[src/rtl/aq_sequencer.sv]
// aq_sequencer: operand latch, AQ/M registers, iteration counter and the
// IDLE/RUN/DONE control for the shift/add datapath. The per-step arithmetic
// lives in an external combinational stage fed through the st_* ports.
// Signed Booth multiply (op=00) and unsigned restoring divide (op=01) are
// accepted; op=1x and divide-by-zero are rejected with a one-cycle error.
module aq_sequencer #(
    parameter int N = 4
) (
    input  logic           clk,
    input  logic           rst,
    input  logic           start,
    input  logic [1:0]     op,
    input  logic [N-1:0]   data_a,
    input  logic [N-1:0]   data_b,
    output logic           busy,
    output logic           done,
    output logic           error,
    output logic [N-1:0]   result_hi,
    output logic [N-1:0]   result_lo,
    output logic [N-1:0]   st_a,
    output logic [N:0]     st_q,
    output logic [N-1:0]   st_a_plus_m,
    output logic [N-1:0]   st_a_minus_m,
    output logic [2*N:0]   st_aq_reg,
    output logic           st_msb_AM,
    output logic           st_ov_count,
    output logic           st_msb_reg_A,
    output logic [1:0]     st_op,
    input  logic [2*N:0]   st_aq_out
);

    localparam int CW = $clog2(N) + 1;
    localparam logic [CW-1:0] CNT_LAST = CW'(N - 1);
    localparam logic [CW-1:0] CNT_ONE  = CW'(1);

    typedef enum logic [1:0] {
        S_IDLE = 2'd0,
        S_RUN  = 2'd1,
        S_DONE = 2'd2
    } state_t;

    state_t          state_r;
    state_t          state_s;
    logic [2*N:0]    aq_r;
    logic [N-1:0]    m_r;
    logic [CW-1:0]   cnt_r;
    logic [1:0]      op_r;
    logic [N-1:0]    result_hi_r;
    logic [N-1:0]    result_lo_r;
    logic            done_r;
    logic            error_r;

    logic            load_s;
    logic            reject_s;
    logic            step_s;
    logic            finish_s;
    logic [2*N:0]    sh_s;

    // Next-state and per-cycle control decode.
    always_comb begin
        state_s  = state_r;
        load_s   = 1'b0;
        reject_s = 1'b0;
        step_s   = 1'b0;
        finish_s = 1'b0;
        case (state_r)
            S_IDLE: begin
                if (start) begin
                    if ((op == 2'b00) || ((op == 2'b01) && (data_a != {N{1'b0}}))) begin
                        load_s  = 1'b1;
                        state_s = S_RUN;
                    end else begin
                        reject_s = 1'b1;
                        state_s  = S_IDLE;
                    end
                end else begin
                    state_s = S_IDLE;
                end
            end
            S_RUN: begin
                step_s = 1'b1;
                if (cnt_r == CNT_LAST) begin
                    state_s = S_DONE;
                end else begin
                    state_s = S_RUN;
                end
            end
            S_DONE: begin
                finish_s = 1'b1;
                state_s  = S_IDLE;
            end
            default: begin
                state_s = S_IDLE;
            end
        endcase
    end

    // Stage feed: divide presents AQ pre-shifted left; multiply presents it as is.
    always_comb begin
        sh_s = {aq_r[2*N-1:0], 1'b0};
        if (op_r == 2'b01) begin
            st_a        = sh_s[2*N:N+1];
            st_q        = sh_s[N:0];
            st_a_plus_m = sh_s[2*N:N+1];
        end else begin
            st_a        = aq_r[2*N:N+1];
            st_q        = aq_r[N:0];
            st_a_plus_m = aq_r[2*N:N+1] + m_r;
        end
        st_a_minus_m = st_a - m_r;
    end

    // State, datapath registers and registered status/result outputs.
    always_ff @(posedge clk) begin
        if (rst) begin
            state_r     <= S_IDLE;
            aq_r        <= {(2*N+1){1'b0}};
            m_r         <= {N{1'b0}};
            cnt_r       <= {CW{1'b0}};
            op_r        <= 2'b00;
            result_hi_r <= {N{1'b0}};
            result_lo_r <= {N{1'b0}};
            done_r      <= 1'b0;
            error_r     <= 1'b0;
        end else begin
            state_r <= state_s;
            done_r  <= finish_s;
            error_r <= reject_s;
            if (load_s) begin
                aq_r  <= {{N{1'b0}}, data_b, 1'b0};
                m_r   <= data_a;
                cnt_r <= {CW{1'b0}};
                op_r  <= op;
            end else if (step_s) begin
                aq_r  <= st_aq_out;
                cnt_r <= cnt_r + CNT_ONE;
            end else begin
                aq_r  <= aq_r;
                cnt_r <= cnt_r;
            end
            // Both ops keep their answer in AQ[2N:1]: product, or {remainder, quotient}.
            if (finish_s) begin
                result_hi_r <= aq_r[2*N:N+1];
                result_lo_r <= aq_r[N:1];
            end else begin
                result_hi_r <= result_hi_r;
                result_lo_r <= result_lo_r;
            end
        end
    end

    assign busy         = (state_r != S_IDLE);
    assign done         = done_r;
    assign error        = error_r;
    assign result_hi    = result_hi_r;
    assign result_lo    = result_lo_r;
    assign st_aq_reg    = aq_r;
    assign st_op        = op_r;
    assign st_msb_AM    = 1'b0;
    assign st_ov_count  = 1'b0;
    assign st_msb_reg_A = 1'b0;

endmodule

[config.mk]
export PLATFORM = asap7
export DESIGN_NAME = aq_sequencer
export DESIGN_NICKNAME = d
export VERILOG_FILES = /design/src/rtl/aq_sequencer.sv
export SDC_FILE = /design/constraint.sdc
export NUM_CORES = 1
export LEC_CHECK = 0
export BUFFER_PORTS_ARGS = -buffer_cell BUFx2_ASAP7_75t_R
export CAP_MARGIN = 20
export CORE_UTILIZATION = 35
export CORNER = TC
export CTS_CLUSTER_DIAMETER = 40
export CTS_CLUSTER_SIZE = 12
export DETAILED_ROUTE_END_ITERATION = 6
export GPL_ROUTABILITY_DRIVEN = 0
export HOLD_SLACK_MARGIN = 8.0
export PLACE_DENSITY = 0.57
export REMOVE_ABC_BUFFERS = 1
export SLEW_MARGIN = 25
export SYNTH_ARGS = -nofsm -noshare
export SYNTH_HDL_FRONTEND = slang
export SYNTH_SLANG_ARGS = --single-unit
[constraint.sdc]
# times in ps, capacitances in fF
create_clock -name clk -period 340 [get_ports clk]
set_input_delay 34 -clock clk [delete_from_list [all_inputs] [get_ports clk]]
set_output_delay 34 -clock clk [all_outputs]
set_load 0.5 [all_outputs]
==> reports/results.ini, run 1 <==
[status]
status = finished, violations left
violations = setup timing

[cts]
cts_buffers = 5
clock-sinks = 30
root_buffer = BUFx2
htreeDepth = 2
cts_tree = built
insertion_delay_ps = 51
cts.clk_slew.worst_paths_ps = 30
clk_path_buf_depth = 2

[grt]
grt_max_degree = 14
grt_usage_pct = 6.369
grt_first_pass_wirelength_um = 874
first_global_vias = 1847
gr-total-overflow = 0

[logic_synthesis]
synthSimpleGateAreaFrac_pct = 18.61
synth.area.top_cells = DFFHQNx1 (36%), OA211x2 (9.2%), OR3x1 (6.9%)
synth_comb_area_leader = compound AO/OA/AOI/OAI gates
synth_compound_gate_area_share_pct = 21.72
synth_adder_area_share_pct = 3.650
synth.top_cell.area_share_pct = 36.50
yosysTopAreaCell = DFFHQNx1
yosysSeqAreaShare_pct = 36.50
synth_xor_area_share_pct = 6.752
ys_types = 28
avgSynthCellArea_um2 = 0.1236
yosys_warnings = 1
syn_inst = 194
synth.ff_latch_count = 30
syn_area_um2 = 23.97

[drt]
vias = 1927
wl_m3_um = 245
maxUsedRoutingLayer = M5
wl_um = 556
drc = 0
first_pass_iters = 3
wl_m4_um = 48
routed_via_density = 5.948
drtIter0Drc = 41
route.layer.m2.wl_um = 237
ant_nets = 0
wl_per_cell_um = 1.716

[floorplanning]
core.rowCount = 30
dieArea_um2 = 105.6
die_h_um = 10.28
core-area_um2 = 66.48
initial_utilization_pct = 36.05
die_x_um = 10.28
ios = 64

[timing]
rsz0062_at_grt = true
drv_slew = 0
period_needed_ps = 352.2
setup-violations-final = 3
tightest_slew_ps = 82.41
fin_ws_ps = -12.23
hold_slack_ps = 11.87
relSlewSlack_pct = 74.25
finalSetupTns_ps = -29.26
fin_skew_ps = 4.979
fmax_mhz = 2839
period_share_pct = 103.6
final_hold_viol_count = 0

[final_layout]
design_area_um2 = 31.06
largest_reg_flops = 9
final_cell_mix = BUFx2 (63), INVx1 (29), DFFHQNx1 (28)
finalNetCount = 288
drive_gt1_share_pct = 54.17
layout_commonest_cell = BUFx2
antenna_cells = 0
area_delta_synth_final_pct = 29.56
stdcell_count = 324

[run]
max_cap_violations = 0

[power]
ir_worst_vdd_v = 0.001714
power_density_nw_per_um2 = 8479
leakage_nw = 30.32

[critical_path]
worst_path_largest_cell_delay_ps = 81
path_common_cell = XNOR2x2
crit_slowest_cell = DFFHQNx2
ff2ff_path_depth = 5
start_kind = register
path_depth = 7
r2r_slack_ps = 67
crit_arrival_ps = 318
crit_path_cell_trace = OR3x1, AO21x1, INVx1, FAx1, XNOR2x2, XNOR2x2, BUFx3
end_kind = output pin
worstPathRequired_ps = 306
crit_family = flip-flops
critPathBufInv = 2
path_max_fanout = 3
critical_path_class = register to output pin

[min_path]
hold_path.class = input port to register
hold_path_depth = 2

[placed_design]
io_buffers = 60
post-dp-hpwl_um = 428.8
dp_slack_ps = 19.65
placed_cells = 307
placed_area_um2 = 29.32

==> power by group <==
part,switching (mW),internal (mW),total (mW)
Combinational,0.0285,0.0417,0.0702
Clock,0.0383,0.0407,0.0790
Sequential,0.00454,0.110,0.114
==> layout make-up <==
class / count / area [um2]
fillers: 374 / 35.43
flip-flops and latches: 30 / 8.777
tie cells: 3 / 0.1312
repair buffers: 75 / 5.715
well taps: 60 / 1.750
clock buffers: 7 / 0.7727
multi-input cells: 114 / 12.16
clock inverters: 1 / 0.07290
inverters: 34 / 1.677
==> synth_stat cells (all sizes together) <==
library cell and count:
AND2 7, AO21 11, OA211 19, AO32 4
AND3 10, AOI21 2, XNOR2 9, TIELO 1
NOR2 5, MAJ 2, OR4 1, DFFHQN 30
XOR2 1, NAND2 7, BUF 15, OA21 13
OR3 19, OR2 1, INV 34, FA 3
==> cell families after synthesis <==
kind of cell    after synthesis
compound gates               49
xor+xnor                     10
fa+ha+maj                     5
buf+inv                      49
flops                        30
other cells                   1
simple gates                 50
==> per-layer routing <==
metal	GRT usage [%]	up-vias
M1	-	768
M2	14.30	1020
M3	11.56	104
M4	3.069	35
M5	2.336	0
M6	0	0
M7	0	-
==> worst paths after layout <==
path,from,end
worst min register to register,cnt_r[2]$_SDFFE_PP0P_,state_r[1]$_SDFF_PP0_
worst max register to register,state_r[0]$_SDFF_PP0_,st_aq_reg[1]$_SDFFE_PP0P_
worst min-delay path,op[0],st_op[0]$_SDFFE_PP0P_
worst max-delay path,st_op[0]$_SDFFE_PP0P_,st_a_minus_m[2]
==> stage by stage <==
stage	util [%]	total power, mW
floorplan	-	0.1606
global placement	44.10	0.1853
detailed placement	44.10	0.1853
CTS	46.67	0.2644
global route	46.71	0.2711
finish	46.71	0.2633
==> timing repair <==
action | in CTS | in global routing
pin swaps | 5 | 2
resized for setup | 6 | 2
hold endpoints to repair | 1 | 0
endpoints found under the setup margin | 4 | 3
hold buffers | 1 | 0
setup buffers | 8 | 0
cloned | 0 | 0
Power figures use the tool's default switching activity.
==> run 2, diff against run 1 <==
Settings changed: ABC_AREA set to 1, PLACE_DENSITY 0.57 to 0.56, RECOVER_POWER set to 25, SKIP_LAST_GASP set to 1.
==> reports/results.ini, run 2 <==
[status]
status = finished, final reports clean

[power]
ir_worst_vdd_v = 0.001564  ; -8.7%
power_density_nw_per_um2 = 6932  ; -18%
power_mw = 0.2236  ; -15%
leakage_nw = 29.27  ; -3.5%

[placed_design]
post-dp-hpwl_um = 412.9  ; -3.7%
dp_slack_ps = 54.36  ; +34.71 ps
placed_cells = 326  ; +6.2%
io_buffers = 60  ; unchanged

[cts]
root_buffer = BUFx2
clock-sinks = 30  ; unchanged
htreeDepth = 2  ; unchanged
cts_tree = built
cts_setup_buffers = 0  ; -8
insertion_delay_ps = 49  ; -3 ps
cts.clk_slew.worst_paths_ps = 27  ; -3 ps
clk_path_buf_depth = 2  ; unchanged
cts_buffers = 5  ; unchanged

[timing]
rsz0062_at_grt = false
relSlewSlack_pct = 52.86  ; -21 points
drv_slew = 0  ; unchanged
fin_skew_ps = 3.176  ; -1.803 ps
setup-violations-final = 0  ; -3
period_share_pct = 96.09  ; -7.5 points
final_hold_viol_count = 0  ; unchanged
hold_slack_ps = 9.783  ; -2.087 ps
tightest_slew_ps = 150.8  ; +68.44 ps
period_needed_ps = 326.7  ; -25.52 ps
finalSetupTns_ps = 0  ; +29.26 ps
fmax_mhz = 3061  ; +7.8%
fin_ws_ps = 13.29  ; +25.52 ps

[logic_synthesis]
yosysMostFrequentCell = INVx1
synth.ff_latch_count = 30  ; unchanged
yosys_warnings = 1  ; unchanged
yosysSeqAreaShare_pct = 33.75  ; -2.8 points
yosysTopAreaCell = DFFHQNx1
syn_area_um2 = 25.92  ; +8.1%
syn_inst = 213  ; +9.8%
synth_common_cells = INVx1 (35), DFFHQNx1 (30), NOR2x1 (18)
synth.area.top_cells = DFFHQNx1 (34%), AOI21x1 (7.6%), NOR2x1 (6.1%)
ys_types = 27  ; -3.6%
async_reset_ff_share_pct = 0  ; unchanged
avgSynthCellArea_um2 = 0.1217  ; -1.5%
synth.top_cell.area_share_pct = 33.75  ; -2.8 points
synth_top_flop_cell = DFFHQNx1

[critical_path]
start_kind = register
crit_arrival_ps = 293  ; -26 ps
end_kind = output pin
rr_startpoint = state_r[1]$_SDFF_PP0_
worstPathRequired_ps = 306  ; about the same
path_max_fanout = 5  ; +2
crit_start = st_op[0]$_SDFFE_PP0P_
critical_path_class = register to output pin

[drt]
drtIter0Drc = 39  ; -4.9%
wl_per_cell_um = 1.480  ; -14%
ant_nets = 0  ; unchanged
first_pass_iters = 2  ; -1
drc = 0  ; unchanged
routed_via_density = 5.515  ; -7.3%
vias = 1886  ; -2.1%
wl_um = 506  ; -9.0%

[final_layout]
drive_gt1_share_pct = 41.07  ; -13 points
antenna_cells = 0  ; unchanged
layout_commonest_cell = BUFx2
largest_reg_flops = 9  ; unchanged
area_delta_synth_final_pct = 24.41
stdcell_count = 342  ; +5.6%
final_cell_mix = BUFx2 (76), INVx1 (34), DFFHQNx1 (28)
finalNetCount = 305  ; +5.9%

[grt]
gr-total-overflow = 0  ; unchanged
grt_first_pass_wirelength_um = 815  ; -6.8%
m4_usage_pct = 2.758  ; -0.31 points
grt_use_m3_pct = 10.77  ; -0.79 points
grt_util_m2_pct = 12.32  ; -2.0 points
grt_usage_pct = 5.757  ; -0.61 points
first_global_vias = 1825  ; -1.2%
grt_max_degree = 20  ; +6
busiest_layer = M2

[run]
max_cap_violations = 0  ; unchanged

[floorplanning]
dieArea_um2 = 112.5  ; +6.5%
die_h_um = 10.61  ; +3.2%
ios = 64  ; unchanged
die_x_um = 10.61  ; +3.2%
initial_utilization_pct = 36.30  ; +0.25 points
core-area_um2 = 71.41  ; +7.4%
core.rowCount = 31  ; +3.3%

[min_path]
hold_path.class = input port to register
min_from = rst

==> run 2: cell types whose count changed in the layout (fill, tap and decap cells not counted), sizes merged, moves of 7 or more <==
cell	change
AO21	+7
INV	+7
NOR2	+16
OA21	-11
XNOR2	-8
NAND2	+13
OR3	-19
OA211	-10
AOI21	+15
==> run 2: worst paths after layout <==
kind,to,slack [ps],cells after the start
hold reg to reg,m_r[3]$_SDFFE_PP0P_,66,1
setup reg to reg,st_aq_reg[4]$_SDFFE_PP0P_,67,7
hold / removal,st_aq_reg[3]$_SDFFE_PP0P_,10,2
setup / recovery,st_a_minus_m[3],13,7
==> run 2: layout make-up <==
class	instances	area, um2
fillers	458	39.16
well taps	62	1.808
tie cells	3	0.1312
repair buffers	70	5.118
inverters	42	2.070
flip-flops and latches	30	8.777
clock buffers	7	0.5103
multi-input cells	128	13.84
==> run 2: timing repair <==
item,in CTS,in global routing
hold buffers,9,0
endpoints found under the setup margin,2,2
hold endpoints to repair,9,0
gates resized for setup,1,2
==> run 2: report_power, final <==
part	leakage (nW)	internal, mW	switching (mW)
Clock	0.477	0.0207	0.0332
Sequential	6.74	0.109	0.00466
Combinational	22.0	0.0286	0.0274
Total	29.3	0.158	0.0652
==> run 2: metal layers <==
layer	part of all wire (%)	wire, um
M3	45	228
M5	5.9	30
M2	39	198
M4	9.5	48
M7	0	0
M6	0	0
==> run 2: stage by stage <==
step	utilization, %	cell area (um2)
2_1_floorplan	-	24.89
3_5_place_dp	43.63	31.16
5_1_grt	45.16	32.25
4_1_cts	45.28	32.34
3_3_place_gp	43.63	31.16
6_report	45.16	32.25
==> run 2: cell families after synthesis <==
| logic type | Yosys count | synth area share, % |
|---|---|---|
| flops | 30 | 33.75 |
| xor+xnor | 7 | 4.387 |
| simple gates | 66 | 25.76 |
| fa+ha+maj | 3 | 2.362 |
| compound gates | 52 | 21.32 |
| other cells | 1 | 0.1687 |
| buf+inv | 54 | 12.26 |
==> run 2: worst max-delay path, stage by stage, from the launching register on <==
cell      delay [ps]
DFFHQNx2          84
INVx8             16
NAND2x2           19
NOR2x2            14
AO21x2            31
XOR2x1            26
XOR2x2            36
BUFx2             17
==> run 3, diff against run 2 <==
Settings changed: CAP_MARGIN 20 to 25, CORE_UTILIZATION 35 to 52, PLACE_DENSITY 0.56 to 0.78, RECOVER_POWER 25 to 100.
==> reports/results.ini, run 3 (synthesis results as in run 2) <==
[placed_design]
io_buffers = 60  ; unchanged
placed_area_um2 = 30.81  ; -1.1%
post-dp-hpwl_um = 392.7  ; -4.9%
placed_cells = 314  ; -3.7%

[timing]
tightest_slew_ps = 150.2  ; -0.6106 ps
final_hold_viol_count = 0  ; unchanged
relSlewSlack_pct = 53.05  ; +0.19 points
drv_slew = 0  ; unchanged
hold_slack_ps = 9.300  ; -0.4832 ps
period_needed_ps = 326.6  ; -0.07820 ps
finalSetupTns_ps = 0  ; unchanged
fin_skew_ps = 5.431  ; +2.255 ps
rsz0062_at_grt = false
fmax_mhz = 3062  ; about the same
period_share_pct = 96.07  ; about the same
setup-violations-final = 0  ; unchanged

[grt]
grt_util_m2_pct = 15.07  ; +2.7 points
gr-total-overflow = 0  ; unchanged
grt_use_m3_pct = 15.92  ; +5.2 points
busiest_layer = M3
first_global_vias = 1922  ; +5.3%
grt_first_pass_wirelength_um = 791  ; -2.9%
grt_usage_pct = 7.712  ; +2.0 points
m4_usage_pct = 3.206  ; +0.45 points
grt_max_degree = 20  ; unchanged

[drt]
ant_nets = 0  ; unchanged
drtIter0Drc = 15  ; -62%
wl_um = 494  ; -2.4%
first_pass_iters = 2  ; unchanged
routed_via_density = 5.943  ; +7.8%
drc = 0  ; unchanged
vias = 1991  ; +5.6%
wl_per_cell_um = 1.475  ; -0.33%

[power]
ir_worst_vdd_v = 0.001853  ; +18%
power_density_nw_per_um2 = 7427  ; +7.1%
power_mw = 0.2403  ; +7.5%
leakage_nw = 29.98  ; +2.5%

[cts]
root_buffer = BUFx2
cts.clk_slew.worst_paths_ps = 30  ; +3 ps
clock-sinks = 30  ; unchanged
cts_buffers = 5  ; unchanged
clk_path_buf_depth = 2  ; unchanged
cts_tree = built
htreeDepth = 2  ; unchanged
insertion_delay_ps = 50  ; about the same

[status]
status = finished, final reports clean

[final_layout]
nFillCells = 272  ; -41%
drive_gt1_share_pct = 40.70  ; -0.37 points
design_area_um2 = 32.35  ; +0.32%
antenna_cells = 0  ; unchanged
layout_commonest_cell = BUFx2
final_cell_mix = BUFx2 (78), INVx1 (37), DFFHQNx1 (28)
largest_reg_flops = 9  ; unchanged
multi_input_area_um2 = 13.78  ; -0.42%
stdcell_count = 335  ; -2.0%
finalNetCount = 309  ; +1.3%
seq_area_um2 = 8.777  ; unchanged
area_delta_synth_final_pct = 24.80

[critical_path]
crit_slowest_cell = DFFHQNx2
crit_start = st_op[0]$_SDFFE_PP0P_
endpoint = st_a_minus_m[2]
crit_path_cell_trace = INVx8, NAND3x1, NAND3x1, INVx1, FAx1, XOR2x2, BUFx2
path_common_cell = NAND3x1
critical_path_class = register to output pin
rr_startpoint = state_r[1]$_SDFF_PP0_
end_kind = output pin
worstPathRequired_ps = 306  ; about the same
reg2reg_to = st_aq_reg[2]$_SDFFE_PP0P_
ff2ff_path_depth = 8  ; +1
worst_path_largest_cell_delay_ps = 86  ; +3 ps
r2r_slack_ps = 23  ; -44 ps
path_max_fanout = 5  ; unchanged
start_kind = register
crit_arrival_ps = 293  ; about the same

[floorplanning]
dieArea_um2 = 82.08  ; -27%
core-area_um2 = 47.39  ; -34%
core.rowCount = 25  ; -19%
die_x_um = 9.060  ; -15%
ios = 64  ; unchanged
die_h_um = 9.060  ; -15%
initial_utilization_pct = 54.71  ; +18 points

[run]
max_cap_violations = 0  ; unchanged

[min_path]
hold_path.class = input port to register

-- run 3: per-layer routing --
layer / share of wire [%] / routed length (um) / vias up
M4: 9.1 / 45 / 49
M6: 0 / 0 / 0
M7: 0 / 0 / -
M5: 6.5 / 32 / 0
M2: 34 / 167 / 1029
M1: - / - / 797
M3: 50 / 247 / 116
-- run 3: area by class of cell --
class,instances,area share [%]
sequential,30,27.13
tie,3,0.4056
tap,50,4.507
multi-input combinational,128,42.59
timing repair buffer,74,16.76
inverter,42,6.264
clock buffer,8,2.343
-- run 3: what timing repair did --
item,CTS,global route
endpoints found under the hold margin,9,0
resized for setup,1,2
pin swaps,0,1
setup endpoints to repair,2,2
cloned,0,0
hold buffers,11,0
setup buffers,0,2
-- run 3: per-stage QoR --
stage	utilization [%]	setup WS, ps
floorplan	-	62.67
global placement	65.02	58.12
detailed placement	65.02	53.42
CTS	68.34	4.227
global route	68.28	1.801
finish	68.28	13.37
-- run 3: how the worst min path moves through the flow --
stage | end | start | depth (start not counted)
6_report | st_aq_reg[1]$_SDFFE_PP0P_ | rst | 2
5_1_grt | st_aq_reg[1]$_SDFFE_PP0P_ | rst | 2
4_1_cts | st_aq_reg[1]$_SDFFE_PP0P_ | rst | 2
3_5_place_dp | m_r[2]$_SDFFE_PP0P_ | data_a[2] | 3
3_3_place_gp | m_r[0]$_SDFFE_PP0P_ | data_a[0] | 3
2_1_floorplan | st_aq_reg[1]$_SDFFE_PP0P_ | rst | 1
-- run 3: power breakdown --
group / switching [mW] / internal (mW)
Sequential: 0.00456 / 0.109
Clock: 0.0346 / 0.0354
Combinational: 0.0277 / 0.0291
Total: 0.0668 / 0.173
-- run 3: worst max-delay path, delay by kind of cell (launching register included) --
| family | cells | cell delay (ps) |
|---|---|---|
| adders and majority gates | 1 | 26 |
| buffers and inverters | 3 | 54 |
| and+or+nand+nor | 2 | 45 |
| xor gates and xnor gates | 1 | 32 |
| DFF | 1 | 86 |
